==> src/rtl/i2s_pkg.sv <==
// Shared types and defaults for the I2S receive stream block.
package i2s_pkg;

  localparam int DEFAULT_DATA_WIDTH = 24;
  localparam int DEFAULT_MAX_SLOT   = 32;

  localparam logic MODE_I2S = 1'b0;
  localparam logic MODE_LJ  = 1'b1;

  typedef enum logic [1:0] {
    ST_SYNC  = 2'd0,
    ST_LEFT  = 2'd1,
    ST_RIGHT = 2'd2
  } state_t;

endpackage

==> src/rtl/i2s_sync_edge.sv <==
// Two-flop synchroniser for one asynchronous input, with registered rise/fall strobes.
module i2s_sync_edge (
  input  logic clk,
  input  logic rst_n,
  input  logic din,
  output logic level,
  output logic rise,
  output logic fall
);

  logic meta_reg;
  logic sync_reg;
  logic prev_reg;

  always_ff @(posedge clk or negedge rst_n) begin
    if (!rst_n) begin
      meta_reg <= 1'b0;
      sync_reg <= 1'b0;
      prev_reg <= 1'b0;
    end else begin
      meta_reg <= din;
      sync_reg <= meta_reg;
      prev_reg <= sync_reg;
    end
  end

  assign level = sync_reg;
  assign rise  = sync_reg & ~prev_reg;
  assign fall  = ~sync_reg & prev_reg;

endmodule

==> src/rtl/i2s_rx_stream.sv <==
// I2S / left-justified serial receiver delivering MSB-aligned stereo pairs
// through a valid/ready output with overrun and short-word reporting.
module i2s_rx_stream
  import i2s_pkg::*;
#(
  parameter int DATA_WIDTH = DEFAULT_DATA_WIDTH,
  parameter int MAX_SLOT   = DEFAULT_MAX_SLOT
) (
  input  logic                  clk,
  input  logic                  rst_n,
  input  logic                  sck,
  input  logic                  ws,
  input  logic                  sd,
  input  logic                  lj_mode,
  input  logic                  out_ready,
  output logic                  out_valid,
  output logic [DATA_WIDTH-1:0] data_left,
  output logic [DATA_WIDTH-1:0] data_right,
  output logic                  overrun,
  output logic                  short_word
);

  localparam int CNT_W   = $clog2(MAX_SLOT + 1);
  localparam int IDX_SCK = 0;
  localparam int IDX_WS  = 1;
  localparam int IDX_SD  = 2;

  // Assertion is immediate; release is retimed to the next clk edge.
  logic rst_sync_n_reg;
  always_ff @(posedge clk or negedge rst_n) begin
    if (!rst_n) rst_sync_n_reg <= 1'b0;
    else        rst_sync_n_reg <= 1'b1;
  end

  logic [2:0] async_in;
  logic [2:0] sync_lvl;
  logic [2:0] sync_rise;
  logic [2:0] sync_fall;
  assign async_in = {sd, ws, sck};

  for (genvar gi = 0; gi < 3; gi++) begin : g_sync
    i2s_sync_edge u_sync (
      .clk   (clk),
      .rst_n (rst_sync_n_reg),
      .din   (async_in[gi]),
      .level (sync_lvl[gi]),
      .rise  (sync_rise[gi]),
      .fall  (sync_fall[gi])
    );
  end

  logic unused_edges;
  assign unused_edges = ^{sync_lvl[IDX_SCK], sync_rise[IDX_SD:IDX_WS], sync_fall};

  logic sck_rise, ws_s, sd_s;
  assign sck_rise = sync_rise[IDX_SCK];
  assign ws_s     = sync_lvl[IDX_WS];
  assign sd_s     = sync_lvl[IDX_SD];

  state_t                state_reg, state_next;
  logic                  mode_reg;
  logic                  ws_prev_reg;
  logic                  chan_prev_reg;
  logic [DATA_WIDTH-1:0] shift_reg;
  logic [DATA_WIDTH-1:0] left_hold_reg;
  logic [CNT_W-1:0]      bit_cnt_reg;

  logic                  bit_chan, boundary, word_short;
  logic                  close_left, close_right;
  logic [31:0]           cnt_ext;
  logic [DATA_WIDTH-1:0] word_aligned;

  // Philips I2S delays data one bit behind ws; left-justified does not.
  assign bit_chan    = (mode_reg == MODE_LJ) ? ws_s : ws_prev_reg;
  assign boundary    = sck_rise && (bit_chan != chan_prev_reg);
  assign cnt_ext     = 32'(bit_cnt_reg);
  assign word_short  = cnt_ext < DATA_WIDTH;
  assign word_aligned = word_short ? (shift_reg << (DATA_WIDTH - cnt_ext)) : shift_reg;
  assign close_left  = boundary && (state_reg == ST_LEFT);
  assign close_right = boundary && (state_reg == ST_RIGHT);

  always_ff @(posedge clk or negedge rst_sync_n_reg) begin
    if (!rst_sync_n_reg) state_reg <= ST_SYNC;
    else                 state_reg <= state_next;
  end

  always_comb begin
    state_next = state_reg;
    if (boundary) begin
      case (state_reg)
        ST_SYNC:  if (!bit_chan) state_next = ST_LEFT;
        ST_LEFT:  state_next = ST_RIGHT;
        ST_RIGHT: state_next = ST_LEFT;
        default:  state_next = ST_SYNC;
      endcase
    end
  end

  always_ff @(posedge clk or negedge rst_sync_n_reg) begin
    if (!rst_sync_n_reg) begin
      mode_reg      <= MODE_I2S;
      ws_prev_reg   <= 1'b0;
      chan_prev_reg <= 1'b0;
      shift_reg     <= '0;
      left_hold_reg <= '0;
      bit_cnt_reg   <= '0;
      out_valid     <= 1'b0;
      data_left     <= '0;
      data_right    <= '0;
      overrun       <= 1'b0;
      short_word    <= 1'b0;
    end else begin
      overrun    <= 1'b0;
      short_word <= 1'b0;

      // Mode only changes while hunting for sync or at a word boundary.
      if (state_reg == ST_SYNC || boundary) mode_reg <= lj_mode;

      if (sck_rise) begin
        ws_prev_reg   <= ws_s;
        chan_prev_reg <= bit_chan;
        if (boundary && state_next != ST_SYNC) begin
          shift_reg   <= {{(DATA_WIDTH-1){1'b0}}, sd_s};
          bit_cnt_reg <= CNT_W'(1);
        end else if (state_reg != ST_SYNC) begin
          if (word_short)          shift_reg   <= {shift_reg[DATA_WIDTH-2:0], sd_s};
          if (cnt_ext < MAX_SLOT)  bit_cnt_reg <= bit_cnt_reg + CNT_W'(1);
        end
      end

      if ((close_left || close_right) && word_short) short_word <= 1'b1;
      if (close_left) left_hold_reg <= word_aligned;

      if (close_right) begin
        if (!out_valid || out_ready) begin
          data_left  <= left_hold_reg;
          data_right <= word_aligned;
          out_valid  <= 1'b1;
        end else begin
          overrun <= 1'b1;
        end
      end else if (out_valid && out_ready) begin
        out_valid <= 1'b0;
      end
    end
  end

endmodule

==> config.mk <==
export PLATFORM = asap7
export DESIGN_NAME = i2s_rx_stream
export DESIGN_NICKNAME = d
export VERILOG_FILES = /design/src/rtl/i2s_pkg.sv /design/src/rtl/i2s_sync_edge.sv /design/src/rtl/i2s_rx_stream.sv
export SDC_FILE = /design/constraint.sdc
export NUM_CORES = 1
export LEC_CHECK = 0
export BUFFER_PORTS_ARGS = -buffer_cell BUFx2_ASAP7_75t_R
export CORE_MARGIN = 1.2
export CORE_UTILIZATION = 50
export CORNER = TC
export CTS_CLUSTER_DIAMETER = 30
export DETAILED_ROUTE_END_ITERATION = 12
export PLACE_DENSITY = 0.8
export SYNTH_ARGS = -nofsm -noshare
export SYNTH_HDL_FRONTEND = slang
export SYNTH_SLANG_ARGS = --single-unit
==> constraint.sdc <==
# times in ps, capacitances in fF
create_clock -name clk -period 420 [get_ports clk]
set_input_delay 21 -clock clk [delete_from_list [all_inputs] [get_ports clk]]
set_output_delay 21 -clock clk [all_outputs]
set_load 0.5 [all_outputs]
==> asap7_excerpts/config.mk <==
# Excerpt of asap7/config.mk
# A value set with ?= is a default, which the design's own settings replace.
export DONT_USE_CELLS          = *x1p*_ASAP7* *xp*_ASAP7*
export DONT_USE_CELLS          += SDF* ICG*
export IO_PLACER_H             ?= M4
export IO_PLACER_V             ?= M5
export PLACE_DENSITY ?= 0.60
export MIN_ROUTING_LAYER       ?= M2
export MIN_CLK_ROUTING_LAYER   ?= M4
export MAX_ROUTING_LAYER       ?= M7
==> asap7_excerpts/tech.lef <==
# Excerpt of asap7/lef/asap7_tech_1x_201209.lef
LAYER M2
  TYPE ROUTING ;
  DIRECTION HORIZONTAL ;
  WIDTH 0.018 ;
  PITCH 0.045 0.036 ;
END M2
LAYER M3
  TYPE ROUTING ;
  DIRECTION VERTICAL ;
  PITCH 0.036 ;
  WIDTH 0.018 ;
END M3
LAYER M4
  TYPE ROUTING ;
  DIRECTION HORIZONTAL ;
  PITCH 0.048 ;
  WIDTH 0.024 ;
END M4
LAYER M5
  TYPE ROUTING ;
  DIRECTION VERTICAL ;
  PITCH 0.048 ;
  WIDTH 0.024 ;
END M5
LAYER M6
  TYPE ROUTING ;
  DIRECTION HORIZONTAL ;
  PITCH 0.064 ;
  WIDTH 0.032 ;
END M6
LAYER M7
  TYPE ROUTING ;
  DIRECTION VERTICAL ;
  PITCH 0.064 ;
  WIDTH 0.032 ;
  TYPE ROUTING ;
  DIRECTION VERTICAL ;
END M7
# Excerpt of asap7/lef/asap7sc7p5t_28_R_1x_220121a.lef
SITE asap7sc7p5t
  CLASS CORE ;
  SIZE 0.054 BY 0.270 ;
END asap7sc7p5t
==> asap7_excerpts/setRC.tcl <==
# Excerpt of asap7/setRC.tcl
# Resistance in kohm and capacitance in fF, per um of wire. Final timing uses extracted values instead.
set_layer_rc -layer M2 -resistance 4.62311E-02 -capacitance 1.84542E-01
set_layer_rc -layer M3 -resistance 3.63251E-02 -capacitance 1.53955E-01
set_layer_rc -layer M4 -resistance 2.03083E-02 -capacitance 1.89434E-01
set_layer_rc -layer M5 -resistance 1.93005E-02 -capacitance 1.71593E-01
set_layer_rc -layer M6 -resistance 1.18619E-02 -capacitance 1.76146E-01
set_layer_rc -layer M7 -resistance 1.25311E-02 -capacitance 1.47030E-01
set_wire_rc -signal -resistance 3.23151E-02 -capacitance 1.73323E-01
set_wire_rc -clock -resistance 5.13971E-02 -capacitance 1.44549E-01
==> asap7_excerpts/cells.lib <==
/* Excerpt of the cell library that the flow read, with its values unchanged. Cells: for some kinds
   of gate, the type with the most instances after synthesis. It also covers part of the worst setup
   path after layout. Delay tables are given for some arcs of that path, cut to the rows and columns
   near its slews and loads. Of an arc's conditions, only those that set its delay on the path are
   kept. Units and nominal conditions, the same in each file, are given once. Everything else is
   left out. */
/* asap7/lib/NLDM/asap7sc7p5t_AO_RVT_TT_nldm_211120.lib.gz */
library (asap7sc7p5t_AO_RVT_TT_nldm_211120) {
  delay_model : table_lookup;
  capacitive_load_unit (1,ff);
  leakage_power_unit : "1pW";
  time_unit : "1ps";
  voltage_unit : "1V";
  input_threshold_pct_fall : 50;
  input_threshold_pct_rise : 50;
  nom_temperature : 25;
  nom_voltage : 0.7;
  output_threshold_pct_fall : 50;
  output_threshold_pct_rise : 50;
  slew_lower_threshold_pct_fall : 10;
  slew_lower_threshold_pct_rise : 10;
  slew_upper_threshold_pct_fall : 90;
  slew_upper_threshold_pct_rise : 90;
  operating_conditions (PVT_0P7V_25C) {
    process : 1;
    temperature : 25;
    voltage : 0.7;
  }
  lu_table_template (delay_template_7x7_x1) {
    variable_1 : input_net_transition;
    variable_2 : total_output_net_capacitance;
  }
  cell (AO22x2_ASAP7_75t_R) {
    area : 0.1458;
    pin (Y) {
      direction : output;
      function : "(A1 * A2) + (B1 * B2)";
      max_capacitance : 92.16;
      timing () {
        related_pin : "B1";
        timing_sense : positive_unate;
        timing_type : combinational;
        when : "(!A1 * A2 * B2)";
        cell_fall (delay_template_7x7_x1) {
          index_1 ("10, 20, 40, 80");
          index_2 ("1.44, 2.88");
          values ( \
            "27.6212, 31.1223", \
            "30.5679, 34.0833", \
            "37.2346, 40.7668", \
            "47.1087, 50.7805" \
          );
        }
      }
    }
    pin (A1) {
      direction : input;
      capacitance : 0.510194;
    }
    pin (A2) {
      direction : input;
      capacitance : 0.558678;
    }
    pin (B1) {
      direction : input;
      capacitance : 0.546109;
    }
    pin (B2) {
      direction : input;
      capacitance : 0.584891;
    }
  }
}
/* asap7/lib/NLDM/asap7sc7p5t_INVBUF_RVT_TT_nldm_220122.lib.gz */
library (asap7sc7p5t_INVBUF_RVT_TT_nldm_211120) {
  lu_table_template (delay_template_7x7_x1) {
    variable_1 : input_net_transition;
    variable_2 : total_output_net_capacitance;
  }
  cell (BUFx3_ASAP7_75t_R) {
    area : 0.08748;
    pin (Y) {
      direction : output;
      function : "A";
      max_capacitance : 92.16;
      timing () {
        related_pin : "A";
        timing_sense : positive_unate;
        timing_type : combinational;
        cell_rise (delay_template_7x7_x1) {
          index_1 ("40, 80");
          index_2 ("11.52, 23.04, 46.08, 92.16");
          values ( \
            "40.228, 55.5787, 85.9752, 146.954", \
            "47.4627, 62.842, 93.3083, 154.336" \
          );
        }
      }
    }
    pin (A) {
      direction : input;
      capacitance : 0.62959;
    }
  }
  cell (INVx1_ASAP7_75t_R) {
    area : 0.04374;
    leakage_power () {
      value : 51.1588;
    }
    pin (Y) {
      direction : output;
      function : "!A";
      max_capacitance : 46.08;
    }
    pin (A) {
      direction : input;
      capacitance : 0.619928;
    }
  }
}
/* asap7/lib/NLDM/asap7sc7p5t_OA_RVT_TT_nldm_211120.lib.gz */
library (asap7sc7p5t_OA_RVT_TT_nldm_211120) {
  lu_table_template (delay_template_7x7_x1) {
    variable_1 : input_net_transition;
    variable_2 : total_output_net_capacitance;
  }
  cell (OA211x2_ASAP7_75t_R) {
    area : 0.11664;
    pin (Y) {
      direction : output;
      function : "(A1 * B * C) + (A2 * B * C)";
      max_capacitance : 92.16;
      timing () {
        related_pin : "C";
        timing_sense : positive_unate;
        timing_type : combinational;
        when : "(A1 * A2 * B)";
        cell_fall (delay_template_7x7_x1) {
          index_1 ("20, 40, 80");
          index_2 ("1.44, 2.88");
          values ( \
            "42.104, 46.1781", \
            "49.774, 53.8421", \
            "64.0913, 68.2256" \
          );
        }
      }
    }
    pin (A1) {
      direction : input;
      capacitance : 0.488092;
    }
    pin (A2) {
      direction : input;
      capacitance : 0.516908;
    }
    pin (B) {
      direction : input;
      capacitance : 0.393812;
    }
    pin (C) {
      direction : input;
      capacitance : 0.404454;
    }
  }
  cell (OA21x2_ASAP7_75t_R) {
    area : 0.10206;
    leakage_power () {
      value : 177.822;
    }
    pin (Y) {
      direction : output;
      function : "(A1 * B) + (A2 * B)";
      max_capacitance : 92.16;
    }
    pin (A1) {
      direction : input;
      capacitance : 0.554684;
    }
    pin (A2) {
      direction : input;
      capacitance : 0.584891;
    }
    pin (B) {
      direction : input;
      capacitance : 0.572654;
    }
  }
}
/* asap7/lib/NLDM/asap7sc7p5t_SEQ_RVT_TT_nldm_220123.lib */
library (asap7sc7p5t_SEQ_RVT_TT_nldm_220123) {
  lu_table_template (delay_template_7x7) {
    variable_1 : input_net_transition;
    variable_2 : total_output_net_capacitance;
  }
  cell (DFFASRHQNx1_ASAP7_75t_R) {
    area : 0.37908;
    leakage_power () {
      value : 288.555;
    }
    pin (QN) {
      direction : output;
      function : "IQN";
      max_capacitance : 46.08;
      timing () {
        related_pin : "CLK";
        timing_sense : non_unate;
        timing_type : rising_edge;
        cell_rise (delay_template_7x7) {
          index_1 ("10, 20");
          index_2 ("0.72, 1.44, 2.88, 5.76");
          values ( \
            "53.0107, 58.1956, 66.7304, 80.8384", \
            "56.3661, 61.5683, 70.0939, 84.197" \
          );
        }
      }
    }
    pin (CLK) {
      direction : input;
      capacitance : 0.462899;
    }
    pin (D) {
      direction : input;
      capacitance : 0.561679;
    }
    pin (RESETN) {
      direction : input;
      capacitance : 0.73979;
    }
    pin (SETN) {
      direction : input;
      capacitance : 1.07945;
    }
    ff (IQN,IQNN) {
      clear : "!SETN";
      clocked_on : "CLK";
      next_state : "!D";
      preset : "!RESETN";
    }
  }
}
/* asap7/lib/NLDM/asap7sc7p5t_SIMPLE_RVT_TT_nldm_211120.lib.gz */
library (asap7sc7p5t_SIMPLE_RVT_TT_nldm_211120) {
  lu_table_template (delay_template_7x7_x1) {
    variable_1 : input_net_transition;
    variable_2 : total_output_net_capacitance;
  }
  cell (NAND2x1_ASAP7_75t_R) {
    area : 0.08748;
    leakage_power () {
      value : 91.2355;
    }
    pin (Y) {
      direction : output;
      function : "(!A) + (!B)";
      max_capacitance : 46.08;
    }
    pin (A) {
      direction : input;
      capacitance : 0.990183;
    }
    pin (B) {
      direction : input;
      capacitance : 0.990331;
    }
  }
  cell (OR4x1_ASAP7_75t_R) {
    area : 0.10206;
    pin (Y) {
      direction : output;
      function : "(A) + (B) + (C) + (D)";
      max_capacitance : 46.08;
      timing () {
        related_pin : "C";
        timing_sense : positive_unate;
        timing_type : combinational;
        cell_fall (delay_template_7x7_x1) {
          index_1 ("5, 10, 20");
          index_2 ("1.44, 2.88, 5.76");
          values ( \
            "40.037, 46.6531, 57.6871", \
            "41.0928, 47.6996, 58.7343", \
            "43.1296, 49.7185, 60.7637" \
          );
        }
      }
    }
    pin (A) {
      direction : input;
      capacitance : 0.596175;
    }
    pin (B) {
      direction : input;
      capacitance : 0.551855;
    }
    pin (C) {
      direction : input;
      capacitance : 0.547777;
    }
    pin (D) {
      direction : input;
      capacitance : 0.567232;
    }
  }
}
**Use of the excerpt's cells after synthesis**

Cells by type:

| cell type | number | area (um2) |
|---|---|---|
| DFFASRHQNx1 | 118 | 44.731 |
| INVx1 | 89 | 3.893 |
| OA21x2 | 88 | 8.981 |
| NAND2x1 | 78 | 6.823 |
| OA211x2 | 50 | 5.832 |
| OR4x1 | 9 | 0.919 |
| BUFx3 | 8 | 0.700 |
| AO22x2 | 2 | 0.292 |
| other types (33) | 323 | 34.555 |
| total | 765 | 106.726 |

**Worst setup path after layout, arc by arc**

Extracted parasitics: loads include the wires, and delays are computed at the effective capacitance, not at the whole load.

- Path kind: reg2reg
- Launch clock arrival: 84.2 ps

Arc by arc:

| cell type | pins | edge in and out | wire delay to the input (ps) | slew at the input (ps) | fanout | load (fF) | arc delay (ps) |
|---|---|---|---|---|---|---|---|
| DFFASRHQNx1 | CLK->QN | rise->rise | 0.0 | 14.3 | 2 | 2.70 | 67.0 |
| BUFx6f | A->Y | rise->rise | 0.3 | 38.2 | 28 | 22.25 | 34.7 |
| BUFx3 | A->Y | rise->rise | 7.9 | 47.4 | 37 | 27.94 | 61.0 |
| NAND2x1 | B->Y | rise->fall | 2.8 | 92.5 | 3 | 1.95 | 25.3 |
| OA211x2 | C->Y | fall->fall | 0.2 | 32.5 | 2 | 1.58 | 47.2 |
| OA21x2 | A1->Y | fall->fall | 0.1 | 18.1 | 2 | 1.11 | 26.3 |
| OA211x2 | A1->Y | fall->fall | 0.1 | 10.0 | 1 | 0.76 | 31.0 |
| OR4x1 | C->Y | fall->fall | 0.1 | 13.4 | 2 | 1.56 | 42.2 |
| AO22x2 | B1->Y | fall->fall | 0.2 | 21.4 | 1 | 0.74 | 29.3 |

- Arrival: 460.3 ps
- Data required time: 495.7 ps
- Slack: 35.5 ps

==> results.md <==
- Clock tree from TritonCTS: done
- Reg2reg start: bit_cnt_reg[0]$_DFFE_PN0P_
- Overall power: 1.894 mW
- Commonest cells in the synthesized netlist: 118 x DFFASRHQNx1_ASAP7_75t_R, 89 x INVx1_ASAP7_75t_R, 88 x OA21x2_ASAP7_75t_R
- Min-delay src: out_ready
- CTS root buf: BUFx4_ASAP7_75t_R
- Hold crit path type: in -> reg
- Power density over cell area: 15340 nW/um^2
- Wire length after detailed routing: 2.222 mm
- Router iterations before antenna repair: 4
- Via count: 7895
- Hold buffer count at CTS: 24
- Gate Count Post-Synth: 765
- Number of nets in the finished design: 951
- Post-Route Skew: 6.064 ps
- Number of buffers on the longest clock path: 2
- Cell taking the most area after synthesis: DFFASRHQNx1_ASAP7_75t_R
- FF+latch count, synth: 118
- Clock period minus worst slack: 384.5 ps
- Post-synth cell types: 41
- Via-per-instance ratio: 7.427
- Area growth from synthesis to final layout: 15.72%
- Worst Setup End Kind: flop
- Routed M2 length: 783 um
- Antenna Nets Post-Route: 0
- Post-CTS clock slew at the launch and capture registers of the worst setup and hold paths: 16 ps
- Share of Yosys cell area claimed by the top area cell type: 0.4191
- Number of setup violations in the final report: 0
- Global-route wire length before repair: 3.549 mm
- Area enclosed by the die boundary: 289.3 sq um
- Unrepaired setup endpoints after global routing: false
- Critical path fanouts, max: 37
- Signal arrival time at the worst endpoint: 460 ps
- Max-slew violation count: 0
- HPWL after detailed placement: 1.676 mm
- Part of the Yosys area used for sequential elements: 0.4191
- Part of the cycle the worst path needs: 0.9156
- Kind of critical path: reg -> reg
- # Max-Cap Violations: 0
- Cell row count: 53
- Total routing resource utilization after global routing: 0.09541
- Number of filler instances in the final layout: 1056
- Die Y: 17.01 um
- # clock sinks: 118
- Share of async-settable or async-resettable flops after synthesis: 1.000
- Number of gates resized after cts: 0
- P_leak: 92.77 nW
- Number of design-rule violations left by the first detailed-router iteration: 209
- Max Fclk: 2600 MHz
- Initial core utilization: 0.5134
- Synthesis Warnings: 1
- Fin worst setup slack: 35.45 ps
- Max-slew headroom: 0.4522
- Summed instance area of the synthesized netlist: 106.7 sq um
- Most used standard cell by instance count after synthesis: DFFASRHQNx1_ASAP7_75t_R
- Placed Instance Area: 116.6 sq um
- Path depth of the worst reg2reg path: 8
- Number of input and output port buffers inserted: 57
- Routed wl M3: 1.086 mm
- Reg-to-reg endpoint: left_hold_reg[17]$_DFFE_PN0P_
- Placeable core area: 207.9 sq um
- Ant. Diodes: 0
- Worst Hold Path Cells: 5
- Clk Latency, worst-skew pair: 86 ps
- Maximum number of pins on one net before global-route repair: 54
- Total congestion overflow: 0
- Total non-filler cell area in the finished layout: 123.5 sq um
- Via count of the first global-routing pass: 6973
- Final Hold Viols: 0
- # IOs: 58
- Routability-driven placement congestion ratio: 0.6329
- Prevailing post-synth register cell: DFFASRHQNx1_ASAP7_75t_R
- Worst slack after detailed placement: 48.52 ps
- Wire length on M4: 283 um
- Required time of the worst setup path: 496 ps
- Worst min-delay path endpoint: out_valid$_DFFE_PN0P_
- Layout Utilization: 0.5942
- CTS H-Tree Depth: 4
- Footprint of the multi-input gates: 52.52 sq um
- Average cell area after synthesis: 0.1395 sq um
- Area taken by flip-flops and latches: 44.73 sq um
- Number of buffers added for setup after CTS: 0
- Worst R2R Setup Slack: 35 ps
- Peak supply drop: 4.757 mV
- Slew at the pin closest to its max-slew limit: 175.3 ps
- Run status: completed
- Largest cells by area after synthesis: DFFASRHQNx1_ASAP7_75t_R 42%, OA21x2_ASAP7_75t_R 8.4%, NAND2x1_ASAP7_75t_R 6.4%
- Routed wire per std cell: 2.090 um
- Horizontal die dimension: 17.01 um
- Worst Setup Start Kind: flop
- DRC violations left: 0
- Number of buffers created by CTS: 17
- Accumulated negative setup slack: 0 ps
- Share of final-layout standard cells stronger than drive strength 1: 0.3584
-- per-stage QoR --
step	hold WS, ps	std cells
6_report	4.282	1063
5_1_grt	1.960	1063
4_1_cts	2.524	1063
3_5_place_dp	12.36	1007
3_3_place_gp	12.29	1007
2_1_floorplan	-0.1627	883
-- metal layers --
| metal | vias up | part of all wire | GRT usage |
|---|---|---|---|
| M7 | - | 0 | 0 |
| M6 | 0 | 0 | 0 |
| M5 | 0 | 0.031 | 0.02745 |
| M4 | 72 | 0.13 | 0.02905 |
| M3 | 603 | 0.49 | 0.1828 |
| M2 | 4296 | 0.35 | 0.2301 |
| M1 | 2924 | - | - |
-- cell type report --
type                       instances  share of cell area
tie                              119             0.04214
clock inverter                    12             0.01086
inverter                          89             0.03176
sequential                       118              0.3622
tap                              106             0.02503
timing repair buffer             108             0.07166
multi-input combinational        491              0.4252
clock buffer                      20             0.03117
-- how the worst max path moves through the flow --
stage                          startpoint                            end  depth (start not counted)
2_1_floorplan    rst_sync_n_reg$_DFF_PN0_     bit_cnt_reg[0]$_DFFE_PN0P_                          1
3_3_place_gp   bit_cnt_reg[1]$_DFFE_PN0P_  left_hold_reg[20]$_DFFE_PN0P_                          6
3_5_place_dp   bit_cnt_reg[1]$_DFFE_PN0P_  left_hold_reg[20]$_DFFE_PN0P_                          6
4_1_cts        bit_cnt_reg[0]$_DFFE_PN0P_  left_hold_reg[17]$_DFFE_PN0P_                          8
5_1_grt        bit_cnt_reg[0]$_DFFE_PN0P_  left_hold_reg[17]$_DFFE_PN0P_                          8
6_report       bit_cnt_reg[0]$_DFFE_PN0P_  left_hold_reg[17]$_DFFE_PN0P_                          8
-- report_power, final --
part / total, mW / internal, mW / switching [mW]
Clock: 0.361 / 0.204 / 0.157
Combinational: 1.00 / 0.485 / 0.519
Sequential: 0.529 / 0.441 / 0.0879
Total: 1.89 / 1.13 / 0.764
-- cell usage in the layout, fill, tap and decap left out, drive strengths merged --
master / instances
AOI221: 1
AO221: 11
AND3: 27
AOI22: 8
AND2: 27
AND5: 5
AOI21: 12
AO33: 1
DFFASRHQN: 118
BUF: 128
AO31: 3
OA211: 50
INV: 100
OAI21: 12
OA21: 88
AO22: 3
AOI211: 1
CKINVDC: 1
XOR2: 4
AO21: 24
NAND3: 1
AO32: 16
OR4: 9
NOR3: 1
OR5: 2
OR2: 15
NAND2: 78
OAI22: 25
AND4: 16
OA22: 3
OR3: 18
NOR2: 20
TIEHI: 119
XNOR2: 7
OA221: 3
-- cells by family (layout without fill, tap and decap cells) --
group                  after synthesis  count (layout)  share of synthesized area
XOR/XNOR                            11              11                    0.01667
AND/OR/NAND/NOR                    219             219                     0.1870
AO/OA/AOI/OAI                      261             261                     0.2884
buffers and inverters              155             229                    0.08839
other                                1             119                  0.0004098
flip-flops                         118             118                     0.4191
-- critical path, cell delays in order, from the launching register on --
cell and delay [ps]:
DFFASRHQNx1_ASAP7_75t_R 67, BUFx6f_ASAP7_75t_R 35, BUFx3_ASAP7_75t_R 61, NAND2x1_ASAP7_75t_R 25
OA211x2_ASAP7_75t_R 47, OA21x2_ASAP7_75t_R 26, OA211x2_ASAP7_75t_R 31, OR4x1_ASAP7_75t_R 42
AO22x2_ASAP7_75t_R 29
Note: power is estimated with default switching activity, not from simulation.
